$ cat src/rtl/risc_pkg.sv
`default_nettype none
// ============================================================================
//  Module      : risc_pkg
//  Description : Shared datapath constants, ALU op and write-condition
//                encodings for the 16-bit RISC core.
//  Revision    : 1.0  initial release
// ============================================================================
package risc_pkg;

    localparam int DATA_W = 16;
    localparam int REG_AW = 3;

    typedef enum logic [1:0] {
        ALU_ADD  = 2'b00,
        ALU_SUB  = 2'b01,
        ALU_CMP  = 2'b10,
        ALU_NAND = 2'b11
    } alu_op_e;

    typedef enum logic [1:0] {
        COND_ALWAYS = 2'b00,
        COND_IF_C   = 2'b01,
        COND_IF_Z   = 2'b10,
        COND_NEVER  = 2'b11
    } cond_e;

endpackage : risc_pkg
`default_nettype wire

$ cat src/rtl/ex_wb_stage_if.sv
`default_nettype none
// ============================================================================
//  Module      : ex_wb_stage_if
//  Description : ALU-bundle input, writeback, flag and forwarding signals of
//                the EX/WB stage, with a driver (master) and stage (slave) view.
//  Revision    : 1.0  initial release
// ============================================================================
interface ex_wb_stage_if #(
    parameter int DATA_W = 16,
    parameter int REG_AW = 3,
    parameter int CNT_W  = 16
);
    // ALU output bundle
    logic              in_valid;
    logic              in_ready;
    logic [DATA_W-1:0] in_alu_ans;
    logic              in_zero;
    logic              in_carry;
    logic [1:0]        in_cond;
    logic [REG_AW-1:0] in_rd;
    logic              in_we;
    logic              in_c_en;
    logic              in_z_en;
    logic              flush;

    // Writeback towards the register file
    logic              wb_valid;
    logic              wb_ready;
    logic              wb_we;
    logic [REG_AW-1:0] wb_rd;
    logic [DATA_W-1:0] wb_data;

    // Architectural flags, forwarding tap and statistics
    logic              flag_z;
    logic              flag_c;
    logic              fwd_valid;
    logic [REG_AW-1:0] fwd_rd;
    logic [DATA_W-1:0] fwd_data;
    logic [CNT_W-1:0]  skip_cnt;

    modport master (
        output in_valid, in_alu_ans, in_zero, in_carry, in_cond, in_rd,
               in_we, in_c_en, in_z_en, flush, wb_ready,
        input  in_ready, wb_valid, wb_we, wb_rd, wb_data, flag_z, flag_c,
               fwd_valid, fwd_rd, fwd_data, skip_cnt
    );

    modport slave (
        input  in_valid, in_alu_ans, in_zero, in_carry, in_cond, in_rd,
               in_we, in_c_en, in_z_en, flush, wb_ready,
        output in_ready, wb_valid, wb_we, wb_rd, wb_data, flag_z, flag_c,
               fwd_valid, fwd_rd, fwd_data, skip_cnt
    );

endinterface : ex_wb_stage_if
`default_nettype wire

$ cat src/rtl/ex_wb_stage_cond_check.sv
`default_nettype none
// ============================================================================
//  Module      : cond_check
//  Description : Evaluates a write/branch condition against the Z/C flags.
//  Revision    : 1.0  initial release
// ============================================================================
module cond_check
    import risc_pkg::*;
(
    input  cond_e cond_i,
    input  logic  flag_z_i,
    input  logic  flag_c_i,
    output logic  pass_o
);

    always_comb begin
        pass_o = 1'b0;
        unique case (cond_i)
            COND_ALWAYS: pass_o = 1'b1;
            COND_IF_C:   pass_o = flag_c_i;
            COND_IF_Z:   pass_o = flag_z_i;
            COND_NEVER:  pass_o = 1'b0;
            default:     pass_o = 1'b0;
        endcase
    end

endmodule : cond_check
`default_nettype wire

$ cat src/rtl/ex_wb_stage.sv
`default_nettype none
// ============================================================================
//  Module      : ex_wb_stage
//  Description : ALU pipeline register with conditional flag commit, a single
//                registered writeback slot and a forwarding tap.
//  Revision    : 1.0  initial release
// ============================================================================
module ex_wb_stage #(
    parameter int DATA_W = 16,
    parameter int REG_AW = 3,
    parameter int CNT_W  = 16
) (
    input  wire logic         clk,
    input  wire logic         rst,
    ex_wb_stage_if.slave      bus
);
    import risc_pkg::*;

    logic              wb_valid_q, wb_valid_d;
    logic              wb_we_q,    wb_we_d;
    logic [REG_AW-1:0] wb_rd_q,    wb_rd_d;
    logic [DATA_W-1:0] wb_data_q,  wb_data_d;
    logic              flag_z_q,   flag_z_d;
    logic              flag_c_q,   flag_c_d;
    logic [CNT_W-1:0]  skip_cnt_q, skip_cnt_d;

    logic w_in_ready;
    logic w_accept;
    logic w_pass;

    // Ready never looks at in_valid, so upstream can compute valid freely.
    assign w_in_ready = !bus.flush && (!wb_valid_q || bus.wb_ready);
    assign w_accept   = bus.in_valid && w_in_ready;

    // Condition sees the flags as they stand before this bundle commits.
    cond_check u_cond_check (
        .cond_i   (cond_e'(bus.in_cond)),
        .flag_z_i (flag_z_q),
        .flag_c_i (flag_c_q),
        .pass_o   (w_pass)
    );

    always_comb begin
        wb_valid_d = wb_valid_q;
        wb_we_d    = wb_we_q;
        wb_rd_d    = wb_rd_q;
        wb_data_d  = wb_data_q;
        flag_z_d   = flag_z_q;
        flag_c_d   = flag_c_q;
        skip_cnt_d = skip_cnt_q;

        if (bus.flush) begin
            wb_valid_d = 1'b0;
            wb_we_d    = 1'b0;
        end else if (w_accept) begin
            // A failed bundle still occupies the slot to keep ordering.
            wb_valid_d = 1'b1;
            wb_we_d    = bus.in_we && w_pass;
            wb_rd_d    = bus.in_rd;
            wb_data_d  = bus.in_alu_ans;
            if (w_pass) begin
                if (bus.in_c_en) flag_c_d = bus.in_carry;
                if (bus.in_z_en) flag_z_d = bus.in_zero;
            end else begin
                skip_cnt_d = skip_cnt_q + 1'b1;
            end
        end else if (wb_valid_q && bus.wb_ready) begin
            wb_valid_d = 1'b0;
            wb_we_d    = 1'b0;
        end
    end

    always_ff @(posedge clk) begin
        if (rst) begin
            wb_valid_q <= 1'b0;
            wb_we_q    <= 1'b0;
            wb_rd_q    <= '0;
            wb_data_q  <= '0;
            flag_z_q   <= 1'b0;
            flag_c_q   <= 1'b0;
            skip_cnt_q <= '0;
        end else begin
            wb_valid_q <= wb_valid_d;
            wb_we_q    <= wb_we_d;
            wb_rd_q    <= wb_rd_d;
            wb_data_q  <= wb_data_d;
            flag_z_q   <= flag_z_d;
            flag_c_q   <= flag_c_d;
            skip_cnt_q <= skip_cnt_d;
        end
    end

    assign bus.in_ready  = w_in_ready;
    assign bus.wb_valid  = wb_valid_q;
    assign bus.wb_we     = wb_we_q;
    assign bus.wb_rd     = wb_rd_q;
    assign bus.wb_data   = wb_data_q;
    assign bus.flag_z    = flag_z_q;
    assign bus.flag_c    = flag_c_q;
    assign bus.fwd_valid = wb_valid_q && wb_we_q;
    assign bus.fwd_rd    = wb_rd_q;
    assign bus.fwd_data  = wb_data_q;
    assign bus.skip_cnt  = skip_cnt_q;

endmodule : ex_wb_stage
`default_nettype wire

$ cat src/flat_wrapper.sv
// flat-port wrapper written by rule: the top's interface ports become plain ports
module ex_wb_stage_flat import risc_pkg::*;
#(
    parameter int DATA_W = 16,
    parameter int REG_AW = 3,
    parameter int CNT_W  = 16
)
  (clk, rst, bus_in_valid, bus_in_alu_ans, bus_in_zero, bus_in_carry, bus_in_cond, bus_in_rd, bus_in_we, bus_in_c_en, bus_in_z_en, bus_flush, bus_wb_ready, bus_in_ready, bus_wb_valid, bus_wb_we, bus_wb_rd, bus_wb_data, bus_flag_z, bus_flag_c, bus_fwd_valid, bus_fwd_rd, bus_fwd_data, bus_skip_cnt);
  ex_wb_stage_if #(.DATA_W(DATA_W), .REG_AW(REG_AW), .CNT_W(CNT_W)) bus_i ();
  input  wire logic clk;
  input  wire logic rst;
  input wire logic [$bits(bus_i.in_valid)-1:0] bus_in_valid;
  input wire logic [$bits(bus_i.in_alu_ans)-1:0] bus_in_alu_ans;
  input wire logic [$bits(bus_i.in_zero)-1:0] bus_in_zero;
  input wire logic [$bits(bus_i.in_carry)-1:0] bus_in_carry;
  input wire logic [$bits(bus_i.in_cond)-1:0] bus_in_cond;
  input wire logic [$bits(bus_i.in_rd)-1:0] bus_in_rd;
  input wire logic [$bits(bus_i.in_we)-1:0] bus_in_we;
  input wire logic [$bits(bus_i.in_c_en)-1:0] bus_in_c_en;
  input wire logic [$bits(bus_i.in_z_en)-1:0] bus_in_z_en;
  input wire logic [$bits(bus_i.flush)-1:0] bus_flush;
  input wire logic [$bits(bus_i.wb_ready)-1:0] bus_wb_ready;
  output wire logic [$bits(bus_i.in_ready)-1:0] bus_in_ready;
  output wire logic [$bits(bus_i.wb_valid)-1:0] bus_wb_valid;
  output wire logic [$bits(bus_i.wb_we)-1:0] bus_wb_we;
  output wire logic [$bits(bus_i.wb_rd)-1:0] bus_wb_rd;
  output wire logic [$bits(bus_i.wb_data)-1:0] bus_wb_data;
  output wire logic [$bits(bus_i.flag_z)-1:0] bus_flag_z;
  output wire logic [$bits(bus_i.flag_c)-1:0] bus_flag_c;
  output wire logic [$bits(bus_i.fwd_valid)-1:0] bus_fwd_valid;
  output wire logic [$bits(bus_i.fwd_rd)-1:0] bus_fwd_rd;
  output wire logic [$bits(bus_i.fwd_data)-1:0] bus_fwd_data;
  output wire logic [$bits(bus_i.skip_cnt)-1:0] bus_skip_cnt;
  assign bus_i.in_valid = bus_in_valid;
  assign bus_i.in_alu_ans = bus_in_alu_ans;
  assign bus_i.in_zero = bus_in_zero;
  assign bus_i.in_carry = bus_in_carry;
  assign bus_i.in_cond = bus_in_cond;
  assign bus_i.in_rd = bus_in_rd;
  assign bus_i.in_we = bus_in_we;
  assign bus_i.in_c_en = bus_in_c_en;
  assign bus_i.in_z_en = bus_in_z_en;
  assign bus_i.flush = bus_flush;
  assign bus_i.wb_ready = bus_wb_ready;
  assign bus_in_ready = bus_i.in_ready;
  assign bus_wb_valid = bus_i.wb_valid;
  assign bus_wb_we = bus_i.wb_we;
  assign bus_wb_rd = bus_i.wb_rd;
  assign bus_wb_data = bus_i.wb_data;
  assign bus_flag_z = bus_i.flag_z;
  assign bus_flag_c = bus_i.flag_c;
  assign bus_fwd_valid = bus_i.fwd_valid;
  assign bus_fwd_rd = bus_i.fwd_rd;
  assign bus_fwd_data = bus_i.fwd_data;
  assign bus_skip_cnt = bus_i.skip_cnt;
  ex_wb_stage #(.DATA_W(DATA_W), .REG_AW(REG_AW), .CNT_W(CNT_W)) u_core (.clk(clk), .rst(rst), .bus(bus_i));
endmodule
$ cat config.mk
export PLATFORM = ihp-sg13g2
export DESIGN_NAME = ex_wb_stage_flat
export DESIGN_NICKNAME = d
export VERILOG_FILES = /design/src/rtl/risc_pkg.sv /design/src/rtl/ex_wb_stage_if.sv /design/src/rtl/ex_wb_stage_cond_check.sv /design/src/rtl/ex_wb_stage.sv /design/src/flat_wrapper.sv
export SDC_FILE = /design/constraint.sdc
export NUM_CORES = 1
export LEC_CHECK = 0
export BUFFER_PORTS_ARGS = -buffer_cell sg13g2_buf_2
export CORE_ASPECT_RATIO = 1.4
export CORE_MARGIN = 20
export CORE_UTILIZATION = 38
export DETAILED_ROUTE_END_ITERATION = 10
export HOLD_SLACK_MARGIN = 0.06
export PLACE_DENSITY_LB_ADDON = 0.15
export SLEW_MARGIN = 15
export SYNTH_ARGS = -nofsm -noshare
export SYNTH_HDL_FRONTEND = slang
export SYNTH_SLANG_ARGS = --single-unit
$ cat constraint.sdc
create_clock -name clk -period 3.3 [get_ports clk]
set_clock_uncertainty 0.1 [all_clocks]
set_input_delay 0.495 -clock clk [delete_from_list [all_inputs] [get_ports clk]]
set_output_delay 0.495 -clock clk [all_outputs]
set_load 0.05 [all_outputs]
== After elaboration in Yosys (flattened, before gate mapping) ==
Index checks and enable logic that the tools add are counted.
Word-level totals
  output and inout port bits: 60
  input port bits: 31
  flip-flop bits (word level): 39
Cells by class
  bitwise gates (word level): 2
  $add $sub $neg: 1
  equal/unequal tests: 3
  reductions and logical operators: 15
  mux-type cells: 4
Operators by type and width (count)
  $add 16x1->16 const B: 1
  $reduce_and 4->1: 2
  $logic_and 1x1->1: 5
  $eq 2x2->1 const B: 2
  $pmux 1 s4: 1
  $mux 1: 3
  $reduce_and 3->1: 1
  $eq 2x1->1 const B: 1
  $logic_not 1->1: 2
  $logic_not 2->1: 1
  $not 1->1: 2
  $reduce_and 2->1: 1
  $reduce_bool 2->1: 1
  $reduce_or 2->1: 1
  $logic_or 1x1->1: 1

== Depth between registers and ports, before layout ==
Gate-level depths: netlist (run 1).
  word-level depth: 5
  gate-level depth with buffers: 6
  gate-level depth less buffers: 4

== By module ==
Synthesis (run 1) repeated with hierarchy kept, for this count alone.
Unflattened totals
  cell total of the unflattened synthesis: 222
  area total of the unflattened synthesis: 3545.3 µm²
Modules (own cells, without submodules)
  ex_wb_stage: sequential area each 1910.6 µm², area an instance 3519.9 µm², cells each 219, times used 1
  cond_check: sequential area each 0.0 µm², area an instance 25.4 µm², cells each 3, times used 1

== Least setup slack after synthesis (run 1) ==
Ideal clock, no wire load.
  kind: input-to-output
  start: input bus_wb_ready
  end: output bus_in_ready
  data arrival time: 0.981 ns
  slack: 1.724 ns
  path buffers: 0
  stages on the path: 2
  cells stage by stage: nand2b_1 -> nor2b_1
On the way
  word-level cells in the longest chain between the ends: 2
RTL lines
  from (decl): line flat_wrapper.sv:22  | input wire logic [$bits(bus_i.wb_ready)-1:0] bus_wb_ready;
  $logic_or 1x1->1: line ex_wb_stage.sv:32  | assign w_in_ready = !bus.flush && (!wb_valid_q || bus.wb_ready);
  $logic_and 1x1->1: line ex_wb_stage.sv:32
  to (decl): line flat_wrapper.sv:23  | output wire logic [$bits(bus_i.in_ready)-1:0] bus_in_ready;
Every way passes these cells.

== Final worst setup path (run 1) ==
  start: input bus_in_cond[0]
  end: register u_core.skip_cnt_q[11] (netlist: u_core.bus.skip_cnt[11])
On the way
  word-level cells in the longest chain between the ends: 4
RTL lines
  from (decl): line flat_wrapper.sv:16  | input wire logic [$bits(bus_i.in_cond)-1:0] bus_in_cond;
  $eq 2x2->1 (tied with other cells): line ex_wb_stage_cond_check.sv:18  | unique case (cond_i)
  $pmux 1 s4 (*): line ex_wb_stage_cond_check.sv:18
  $not 1->1 (no source line) (*)
  $reduce_and 3->1 (no source line) (*)
  to (signal assigned): line ex_wb_stage.sv:89  | skip_cnt_q <= skip_cnt_d;
  to (decl): line ex_wb_stage.sv:25  | logic [CNT_W-1:0] skip_cnt_q, skip_cnt_d;
Every way passes the cells marked *; elsewhere a longest branch is shown, timed or not.
A chain may end at the register's enable or synchronous reset.

==> results.py, run 1 <==
metrics = {
    "status": {
        "status": "finished, final reports clean",
    },
    "drt": {
        "num_vias": 1756,
        "dr.pass1.iters": 4,
        "drc": 0,
        "drt_iter0_markers": 60,
        "viasPerCell": 4.93,
        "totalWireLength_um": 8260,
        "wl_per_cell_um": 23.2,
        "ant_nets": 0,
    },
    "synth": {
        "yosys_warnings": 1,
        "netlist.area_leader.share_pct": 51.5,
        "seq_area_frac_synth_pct": 51.5,
        "syn_area_per_cell_sq_um": 15.8,
        "yosys.area.top_type": "dfrbpq_1",
        "synth_area_leaders": "dfrbpq_1, nand2_1, mux2_1, buf_1, a21oi_1",
        "synth_common_cells": "nand2_1, dfrbpq_1, buf_1",
        "synth_cell_types": 24,
        "ys_ff_latch": 39,
        "syn_inst": 234,
        "yosys_most_used_dff": "dfrbpq_1",
        "yosysMostFrequentCell": "nand2_1",
        "syn-cell-area_sq_mm": 0.00371,
    },
    "critical_path": {
        "critPathCaptureType": "flop",
        "reg2reg_slack_ns": 1.80,
        "cp_slowest_stage_delay_ns": 0.21,
        "crit_chain": "buf_2 > nand2b_1 > a22oi_1 > buf_1 > buf_1 > buf_1 > nor3_1 > mux2_1",
        "worstRegToRegCells": 5,
        "cp-start-kind": "input port",
        "worstPathMaxFanout": 8,
        "cp_num_buf_inv": 4,
        "crit_path_top_delay_cell": "a22oi_1",
        "critPathArrivalTime_ns": 1.65,
        "required_ns": 3.31,
        "path_class": "in2reg",
        "r2r_end": "u_core.bus.skip_cnt[10]",
        "critPathMostFrequentCell": "buf_1",
        "crit_family": "buffers and inverters",
        "r2r_start": "u_core.bus.wb_valid",
    },
    "sta": {
        "period_minus_slack_ns": 1.64,
        "setup_viol": 0,
        "tns_ns": 0,
        "max_freq_ghz": 0.611,
        "worst_pin_slew_ns": 0.370,
        "drv_fanout": 0,
        "rsz0062_at_grt": "no",
        "hold_viol": 0,
        "post-route-period-util_pct": 49.6,
        "slew_headroom_pct": 85.3,
        "slew_viol_final": 0,
    },
    "placement": {
        "io_buffers": 90,
        "dpl.cell_count": 346,
        "place_area_sq_mm": 0.00468,
        "finalWeightedCongestion": 0.571,
        "hpwl_um": 6670,
    },
    "clock_network": {
        "insertion_delay_ns": 0.22,
        "clkSlewWorstSetupHoldPaths_ns": 0.04,
        "post-cts-setup-buffers": 0,
        "clock_path_buffers": 2,
        "cts_tree": "done",
        "cts_resized": 0,
        "cts_made_buffers": 9,
        "h-tree-depth": 3,
        "cts_root_buf": "buf_4",
        "hold_buffers": 0,
        "clkSinkCount": 39,
    },
    "final_layout": {
        "insertedDiodeCount": 0,
        "multi_input_area_sq_mm": 0.00152,
        "stdcell_count": 356,
        "final_nets": 388,
        "syn_to_final_growth_pct": 29.8,
        "finalInstanceArea_sq_mm": 0.00481,
        "nFillCells": 575,
        "register_area_sq_mm": 0.00191,
        "drive_gt1_share_pct": 28.9,
    },
    "power": {
        "power_frac_comb_pct": 10.7,
        "internal_power_uw": 785,
        "p_leak_nw": 307,
        "seqPwrFrac_pct": 67.8,
        "p_per_area_mw_per_mm2": 202,
        "vdd_ir_drop_max_mv": 0.727,
        "switchingPower_uw": 186,
        "clkPwrFrac_pct": 21.5,
        "sw_frac_of_total_pct": 19.1,
        "finalPower_uw": 971,
    },
    "global_routing": {
        "grt_pass1_wl_um": 12300,
        "grt_start_max_net_pins": 9,
        "grt_use_total_pct": 5.92,
        "grt-ovfl-total": 0,
        "antenna_found_initial": 0,
        "grt_pass1_vias": 1813,
    },
    "die": {
        "dieArea_sq_mm": 0.0194,
        "row_count": 30,
        "die_w_um": 123,
        "fp.dieH_um": 157,
        "tapCellCount": 0,
        "core_region_area_sq_mm": 0.00942,
        "io_pins": 91,
        "start_util_pct": 39.4,
    },
    "flow_run": {
        "cap_violations": 0,
    },
    "hold_path": {
        "holdCritPathClass": "reg2reg",
        "min_from": "u_core.bus.fwd_data[1]",
        "min_path_cells": 2,
        "holdPathEnd": "u_core.bus.fwd_data[1]",
    },
}
[state kept, by name, summed over array words and instances (netlist names)]
register / cells
u_core.bus.fwd_data: 16
u_core.bus.fwd_rd: 3
u_core.bus.wb_valid: 1
u_core.bus.flag_z: 1
u_core.bus.wb_we: 1
u_core.bus.flag_c: 1
u_core.bus.skip_cnt: 16
[power by group through the flow]
| stage | Combinational (mW) | Clock, mW | Sequential (mW) |
|---|---|---|---|
| floorplan | 0.0506 | 0 | 0.685 |
| global placement | 0.104 | 0 | 0.666 |
| detailed placement | 0.105 | 0 | 0.667 |
| CTS | 0.105 | 0.218 | 0.659 |
| global route | 0.113 | 0.233 | 0.659 |
| finish | 0.104 | 0.208 | 0.659 |
[logic make-up after synthesis]
kind of cell,count (synthesis),share of synthesized area [%]
AO/OA/AOI/OAI,28,6.90
AND/OR/NAND/NOR,113,26.7
flip-flops,39,51.5
multiplexers,15,7.34
other,1,0.196
buffers and inverters,38,7.39
[cell type report]
| class | count | area share (%) |
|---|---|---|
| Tie cell | 39 | 5.88 |
| Inverter | 5 | 0.565 |
| Timing Repair Buffer | 107 | 19.5 |
| Clock buffer | 9 | 2.71 |
| Multi-Input combinational cell | 156 | 31.5 |
| Sequential cell | 39 | 39.7 |
| Clock inverter | 1 | 0.113 |
[layer usage]
metal | share of wire [%] | wire, um | track usage [%]
Metal2 | 56 | 4610 | 15.8
Metal3 | 44 | 3600 | 8.82
Metal4 | 0.59 | 49 | 0
Metal5 | 0 | 0 | 0
[tightest hold or removal path, stage by stage, from the launching register on]
cell,delay [ns]
dfrbpq_1,0.19
nand2_1,0.04
a21oi_1,0.05
[worst max-delay path by stage]
stage	start	end	slack, ns	cells past startpoint
2_1_floorplan	bus_wb_ready	bus_in_ready	1.72	2
5_1_grt	bus_in_cond[0]	u_core.bus.skip_cnt[11]	1.57	8
4_1_cts	bus_in_cond[0]	u_core.bus.skip_cnt[11]	1.68	8
3_5_place_dp	bus_in_cond[0]	u_core.bus.skip_cnt[11]	1.45	8
6_report	bus_in_cond[0]	u_core.bus.skip_cnt[11]	1.66	8
3_3_place_gp	bus_in_cond[0]	u_core.bus.skip_cnt[4]	1.48	8
[through the flow]
| step | util, % | setup slack (ns) | hold slack, ns |
|---|---|---|---|
| global placement | 49.7 | 1.48 | 0.195 |
| global route | 51.1 | 1.57 | 0.223 |
| floorplan | - | 1.72 | 0.330 |
| CTS | 51.1 | 1.68 | 0.212 |
| detailed placement | 49.7 | 1.45 | 0.200 |
| finish | 51.1 | 1.66 | 0.209 |
[cells in the final DEF (no fill, tap or decap)]
master,instances
nor2_1,16
and3_1,2
nor4_2,3
a21oi_1,24
buf_1,17
nor4_1,4
buf_4,9
nor2b_2,1
nand2b_1,2
or3_1,3
mux2_1,15
nor2b_1,15
nand3_1,8
nand4_1,2
a22oi_1,1
nand2_1,46
or2_1,1
o21ai_1,3
tiehi,39
and4_1,1
dfrbpq_1,39
nor3_1,6
inv_1,6
buf_2,90
and2_1,3
Note: power is estimated with default switching activity, not from simulation.
==> inputs of run 2 (changes only) <==
--- a/config.mk
+++ b/config.mk
@@ -5,6 +5,7 @@
 export SDC_FILE = /design/constraint.sdc
 export NUM_CORES = 1
 export LEC_CHECK = 0
+export ABC_AREA = 1
 export BUFFER_PORTS_ARGS = -buffer_cell sg13g2_buf_2
 export CORE_ASPECT_RATIO = 1.4
 export CORE_MARGIN = 20
==> constraint.sdc (replaced) <==
create_clock -name clk -period 1.62 [get_ports clk]
set_clock_uncertainty 0.1 [all_clocks]
set_input_delay 0.243 -clock clk [delete_from_list [all_inputs] [get_ports clk]]
set_output_delay 0.243 -clock clk [all_outputs]
set_load 0.05 [all_outputs]
==> run 2 against run 1 <==
  * Via count decreased by 9.5%
  * Combinational power up 140%
  * Highest routed layer unchanged
  * Largest cell class unchanged
  * Critical endpoint is now u_core.bus.skip_cnt[14]
  * Routed wire length fell by 12%
==> results.py, run 2 <==
metrics = {
    "status": {
        "status": "finished, final reports clean",
    },
    "power": {
        "seqPwrFrac_pct": 65.2,
        "switchingPower_uw": 420,
        "p_per_area_mw_per_mm2": 458,
        "clkPwrFrac_pct": 22.8,
        "vdd_ir_drop_max_mv": 3.82,
        "finalPower_mw": 2.08,
        "power_frac_comb_pct": 12.1,
        "sw_frac_of_total_pct": 20.2,
        "internal_power_mw": 1.66,
        "p_leak_nw": 257,
    },
    "clock_network": {
        "hold_buffers": 0,
        "clkSinkCount": 39,
        "clock_path_buffers": 2,
        "cts_made_buffers": 9,
        "insertion_delay_ns": 0.23,
        "h-tree-depth": 3,
        "cts_root_buf": "buf_4",
        "clkSlewWorstSetupHoldPaths_ns": 0.04,
        "cts_tree": "done",
    },
    "critical_path": {
        "required_ns": 1.61,
        "cp-start-kind": "flop",
        "path_class": "reg2reg",
        "critPathCaptureType": "flop",
        "critPathArrivalTime_ns": 1.49,
        "worstPathMaxFanout": 4,
    },
    "sta": {
        "setup_viol": 0,
        "worst_pin_slew_ns": 0.163,
        "post-route-period-util_pct": 92.6,
        "drv_fanout": 0,
        "slew_headroom_pct": 93.5,
        "period_minus_slack_ns": 1.50,
        "holdWs_ns": 0.0937,
        "max_freq_ghz": 0.667,
        "tns_ns": 0,
        "slew_viol_final": 0,
        "hold_viol": 0,
    },
    "final_layout": {
        "insertedDiodeCount": 0,
        "multi_input_area_sq_mm": 0.00100,
        "syn_to_final_growth_pct": 36.9,
        "stdcell_count": 355,
        "final_common_cell": "buf_2",
        "register_area_sq_mm": 0.00191,
        "drive_gt1_share_pct": 30.1,
        "most-common-layout-cells": "buf_2, inv_1, tiehi, dfrbpq_1, a21oi_1",
        "nFillCells": 489,
        "finalInstanceArea_sq_mm": 0.00454,
        "final_nets": 381,
    },
    "synth": {
        "synth_common_cells": "inv_1, dfrbpq_1, buf_1",
        "syn_inst": 220,
        "yosys.area.top_type": "dfrbpq_1",
        "syn-cell-area_sq_mm": 0.00332,
        "synth_area_leaders": "dfrbpq_1, a21oi_1, inv_1, buf_1, o21ai_1",
        "synth_cell_types": 18,
        "netlist.area_leader.share_pct": 57.6,
        "yosys_most_used_dff": "dfrbpq_1",
        "yosys_warnings": 1,
        "yosysMostFrequentCell": "inv_1",
        "seq_area_frac_synth_pct": 57.6,
        "ys_ff_latch": 39,
        "syn_area_per_cell_sq_um": 15.1,
    },
    "global_routing": {
        "grt_pass1_wl_um": 10500,
        "grt_start_max_net_pins": 9,
        "antenna_found_initial": 0,
        "grt-ovfl-total": 0,
        "grt_pass1_vias": 1574,
        "grt_use_total_pct": 5.69,
    },
    "flow_run": {
        "cap_violations": 0,
    },
    "drt": {
        "totalWireLength_um": 7300,
        "wl_per_cell_um": 20.6,
        "drc": 0,
        "num_vias": 1590,
        "dr.pass1.iters": 4,
        "drt_iter0_markers": 68,
        "viasPerCell": 4.48,
        "ant_nets": 0,
    },
    "die": {
        "core_region_area_sq_mm": 0.00833,
        "dieArea_sq_mm": 0.0179,
        "tapCellCount": 0,
        "die_w_um": 119,
        "io_pins": 91,
        "fp.dieH_um": 151,
        "start_util_pct": 39.8,
        "row_count": 28,
    },
    "placement": {
        "io_buffers": 90,
        "dpl.cell_count": 334,
        "finalWeightedCongestion": 0.570,
        "place_area_sq_mm": 0.00431,
        "hpwl_um": 5930,
    },
    "hold_path": {
        "holdCritPathClass": "in2reg",
    },
}
[run 2: cell types whose count changed after synthesis, moves of 4 or more]
| cell | before | now |
|---|---|---|
| inv_1 | 5 | 40 |
| nand2_1 | 46 | 14 |
| o21ai_1 | 3 | 21 |
| mux2_1 | 15 | 0 |
| nor2b_1 | 15 | 4 |
| nor3_1 | 6 | 17 |
| buf_1 | 32 | 27 |
| nand3_1 | 8 | 3 |
| nor4_1 | 4 | 0 |
[run 2: stage by stage]
step	setup slack [ns]	utilization [%]
floorplan	-0.0143	-
global placement	0.108	51.7
detailed placement	0.0536	51.7
CTS	0.0854	53.9
global route	-0.00653	54.5
finish	0.120	54.5
[run 2: kinds of logic (layout without fill, tap and decap cells)]
| kind of cell | Yosys count | in the layout | share of synthesized area (%) |
|---|---|---|---|
| flip-flops | 39 | 39 | 57.6 |
| AND/OR/NAND/NOR | 66 | 66 | 16.7 |
| XOR/XNOR | 1 | 1 | 0.437 |
| AO/OA/AOI/OAI | 46 | 46 | 12.6 |
| other | 1 | 39 | 0.219 |
| buffers and inverters | 67 | 164 | 12.5 |
[run 2: layer usage]
metal   track usage (%)  up-vias  wire (um)
Metal1                -      933          -
Metal2             15.1      635       4070
Metal3             8.57       22       3130
Metal4                0        0         98
Metal5                0        -          0
[run 2: worst max-delay path, stage by stage (launching register included)]
cell and delay [ns]:
dfrbpq_2 0.20, nor2b_1 0.09, nor2_2 0.08, nand2_2 0.07
nand2b_1 0.13, inv_1 0.07, nand3_1 0.12, nor3_2 0.16
buf_2 0.13, buf_1 0.07, a21oi_1 0.05, nor3_1 0.10
[run 2: final timing paths]
| kind | from | to | slack, ns | cells past startpoint |
|---|---|---|---|---|
| worst min register to register | u_core.bus.fwd_data[9] | u_core.bus.fwd_data[9] | 0.20 | 2 |
| worst min-delay path | bus_in_we | u_core.bus.wb_we | 0.09 | 3 |
| worst max-delay path | u_core.bus.wb_valid | u_core.bus.skip_cnt[14] | 0.12 | 11 |
| worst max register to register | u_core.bus.wb_valid | u_core.bus.skip_cnt[14] | 0.12 | 11 |
[run 2: layout make-up]
cell class / count / area share, %
Clock buffer: 15 / 3.83
Timing Repair Buffer: 108 / 20.9
Inverter: 40 / 4.79
Multi-Input combinational cell: 113 / 22.0
Clock inverter: 1 / 0.120
Tie cell: 39 / 6.23
Sequential cell: 39 / 42.1
[run 2: what timing repair did]
action	4_1_cts	5_1_grt
endpoints found under the setup margin	0	2
setup buffers	0	5
resized for setup	0	3
hold endpoints to repair	0	0
[run 2: power groups by stage]
stage | combinational (mW) | clock (mW) | sequential [mW]
2_1_floorplan | 0.117 | 0 | 1.42
3_3_place_gp | 0.249 | 0 | 1.37
3_5_place_dp | 0.252 | 0 | 1.37
4_1_cts | 0.252 | 0.491 | 1.36
5_1_grt | 0.268 | 0.529 | 1.36
6_report | 0.251 | 0.474 | 1.36
==> inputs of run 3 (changes only) <==
--- a/config.mk
+++ b/config.mk
@@ -12,7 +12,7 @@
 export CORE_UTILIZATION = 38
 export DETAILED_ROUTE_END_ITERATION = 10
 export HOLD_SLACK_MARGIN = 0.06
-export PLACE_DENSITY_LB_ADDON = 0.15
+export PLACE_DENSITY = 0.68
 export SLEW_MARGIN = 15
 export SYNTH_ARGS = -nofsm -noshare
 export SYNTH_HDL_FRONTEND = slang
==> constraint.sdc (replaced) <==
create_clock -name clk -period 1.62 [get_ports clk]
set_clock_uncertainty 0.1 [all_clocks]
set_input_delay 0.243 -clock clk [delete_from_list [all_inputs] [get_ports clk]]
set_output_delay 0.243 -clock clk [all_outputs]
set_load 0.01 [all_outputs]
==> run 3 against run 2 <==
  * Core utilization fell by 0.98 points
  * Combinational power fell by 38%
  * Largest power group unchanged
  * Sequential cell count did not move
  * Clock power fell by 14%
==> results.py, run 3 (synthesized netlist as in run 2, its figures left out) <==
metrics = {
    "die": {
        "row_count": 28,
        "start_util_pct": 39.8,
        "fp.dieH_um": 151,
        "core_region_area_sq_mm": 0.00833,
        "io_pins": 91,
        "dieArea_sq_mm": 0.0179,
        "tapCellCount": 0,
        "die_w_um": 119,
    },
    "critical_path": {
        "worstRegToRegCells": 10,
        "r2r_end": "u_core.bus.skip_cnt[13]",
        "cp-start-kind": "flop",
        "required_ns": 1.62,
        "reg2reg_slack_ns": 0.15,
        "startpoint": "u_core.bus.wb_valid",
        "critPathArrivalTime_ns": 1.48,
        "path_class": "reg2reg",
        "r2r_start": "u_core.bus.wb_valid",
        "worstPathMaxFanout": 6,
        "endpoint": "u_core.bus.skip_cnt[13]",
        "crit_chain": "nor2b_1 > nor2_2 > nand2_2 > nand2b_1 > inv_1 > nand3_1 > nor3_2 > nand2_1 > xor2_1 > nor2_1",
        "crit_path_top_delay_cell": "dfrbpq_1",
        "critPathCaptureType": "flop",
        "cp_slowest_stage_delay_ns": 0.20,
    },
    "hold_path": {
        "holdCritPathClass": "in2reg",
        "min_path_cells": 3,
    },
    "drt": {
        "dr.pass1.iters": 4,
        "drc": 0,
        "viasPerCell": 4.58,
        "wl_per_cell_um": 21.1,
        "totalWireLength_um": 7310,
        "drt_iter0_markers": 60,
        "num_vias": 1585,
        "ant_nets": 0,
    },
    "power": {
        "clkPwrFrac_pct": 21.3,
        "p_per_area_mw_per_mm2": 431,
        "p_leak_nw": 257,
        "internal_power_mw": 1.62,
        "vdd_ir_drop_max_mv": 2.84,
        "switchingPower_uw": 306,
        "sw_frac_of_total_pct": 15.9,
        "power_frac_comb_pct": 8.1,
        "seqPwrFrac_pct": 70.5,
    },
    "sta": {
        "slew_headroom_pct": 92.7,
        "max_freq_ghz": 0.679,
        "post-route-period-util_pct": 90.9,
        "period_minus_slack_ns": 1.47,
        "rsz0062_at_grt": "no",
        "hold_viol": 0,
        "slew_viol_final": 0,
        "worst_pin_slew_ns": 0.182,
        "tns_ns": 0,
        "drv_fanout": 0,
        "holdWs_ns": 0.0926,
        "setup_viol": 0,
    },
    "final_layout": {
        "final_nets": 378,
        "syn_to_final_growth_pct": 34.4,
        "most-common-layout-cells": "buf_2, inv_1, dfrbpq_1, tiehi, a21oi_1",
        "insertedDiodeCount": 0,
        "drive_gt1_share_pct": 29.8,
        "final_common_cell": "buf_2",
    },
    "global_routing": {
        "grt_use_total_pct": 5.91,
        "grt_start_max_net_pins": 9,
        "grt-ovfl-total": 0,
        "grt_pass1_wl_um": 10900,
        "grt_pass1_vias": 1611,
        "antenna_found_initial": 0,
    },
    "clock_network": {
        "clkSlewWorstSetupHoldPaths_ns": 0.04,
        "post-cts-setup-buffers": 0,
        "cts_root_buf": "buf_4",
        "clock_path_buffers": 2,
        "hold_buffers": 0,
        "clkSinkCount": 39,
        "h-tree-depth": 3,
        "cts_tree": "done",
        "cts_made_buffers": 9,
        "cts_resized": 0,
        "insertion_delay_ns": 0.22,
    },
    "status": {
        "status": "finished, final reports clean",
    },
    "placement": {
        "finalWeightedCongestion": 0.577,
        "io_buffers": 90,
        "hpwl_um": 6150,
    },
    "flow_run": {
        "cap_violations": 0,
    },
}
-- run 3: layout make-up --
| class | count | area, sq um |
|---|---|---|
| clock buffers | 9 | 131 |
| inverters | 40 | 218 |
| tie cells | 39 | 283 |
| flip-flops and latches | 39 | 1910 |
| repair buffers | 105 | 927 |
| fillers | 512 | 3870 |
| clock inverters | 1 | 5.44 |
| multi-input cells | 113 | 987 |
-- run 3: worst min path at each step --
stage                       startpoint                       to  slack, ns
6_report                     bus_in_we         u_core.bus.wb_we       0.09
5_1_grt                      bus_in_we         u_core.bus.wb_we       0.09
4_1_cts                      bus_in_we         u_core.bus.wb_we       0.08
3_5_place_dp      u_core.bus.fwd_rd[2]     u_core.bus.fwd_rd[2]       0.19
3_3_place_gp   u_core.bus.fwd_data[11]  u_core.bus.fwd_data[11]       0.18
2_1_floorplan   u_core.bus.fwd_data[2]   u_core.bus.fwd_data[2]       0.20
-- run 3: layer usage --
metal / wire length [um] / vias to the layer above / GRT usage (%) / share of wire, %
Metal5: 0 / - / 0 / 0
Metal4: 60 / 0 / 0 / 0.82
Metal3: 2960 / 15 / 8.35 / 40
Metal2: 4300 / 643 / 16.4 / 59
Metal1: - / 927 / - / -
-- run 3: critical path: cells and delay by family (launching register included) --
| kind | cells | cell delay, ns |
|---|---|---|
| and+or+nand+nor | 8 | 0.86 |
| xor gates and xnor gates | 1 | 0.12 |
| buffers and inverters | 1 | 0.07 |
| DFF | 1 | 0.20 |
-- run 3: power groups by stage --
stage,registers (mW),logic [mW],clock network [mW]
floorplan,1.38,0.0722,0
global placement,1.37,0.156,0
detailed placement,1.37,0.158,0
global route,1.36,0.175,0.469
finish,1.36,0.156,0.410
CTS,1.36,0.158,0.431
-- run 3: stage by stage --
step	setup WS [ns]	util, %	power, mW	instance area, sq um	std cells
after floorplan	0.230	-	1.45	3590	258
after global placement	0.149	51.9	1.53	4330	336
after detailed placement	0.0772	51.9	1.53	4330	336
after CTS	0.135	53.5	1.95	4460	346
after global routing	0.0184	53.5	2.00	4460	346
final	0.147	53.5	1.92	4460	346
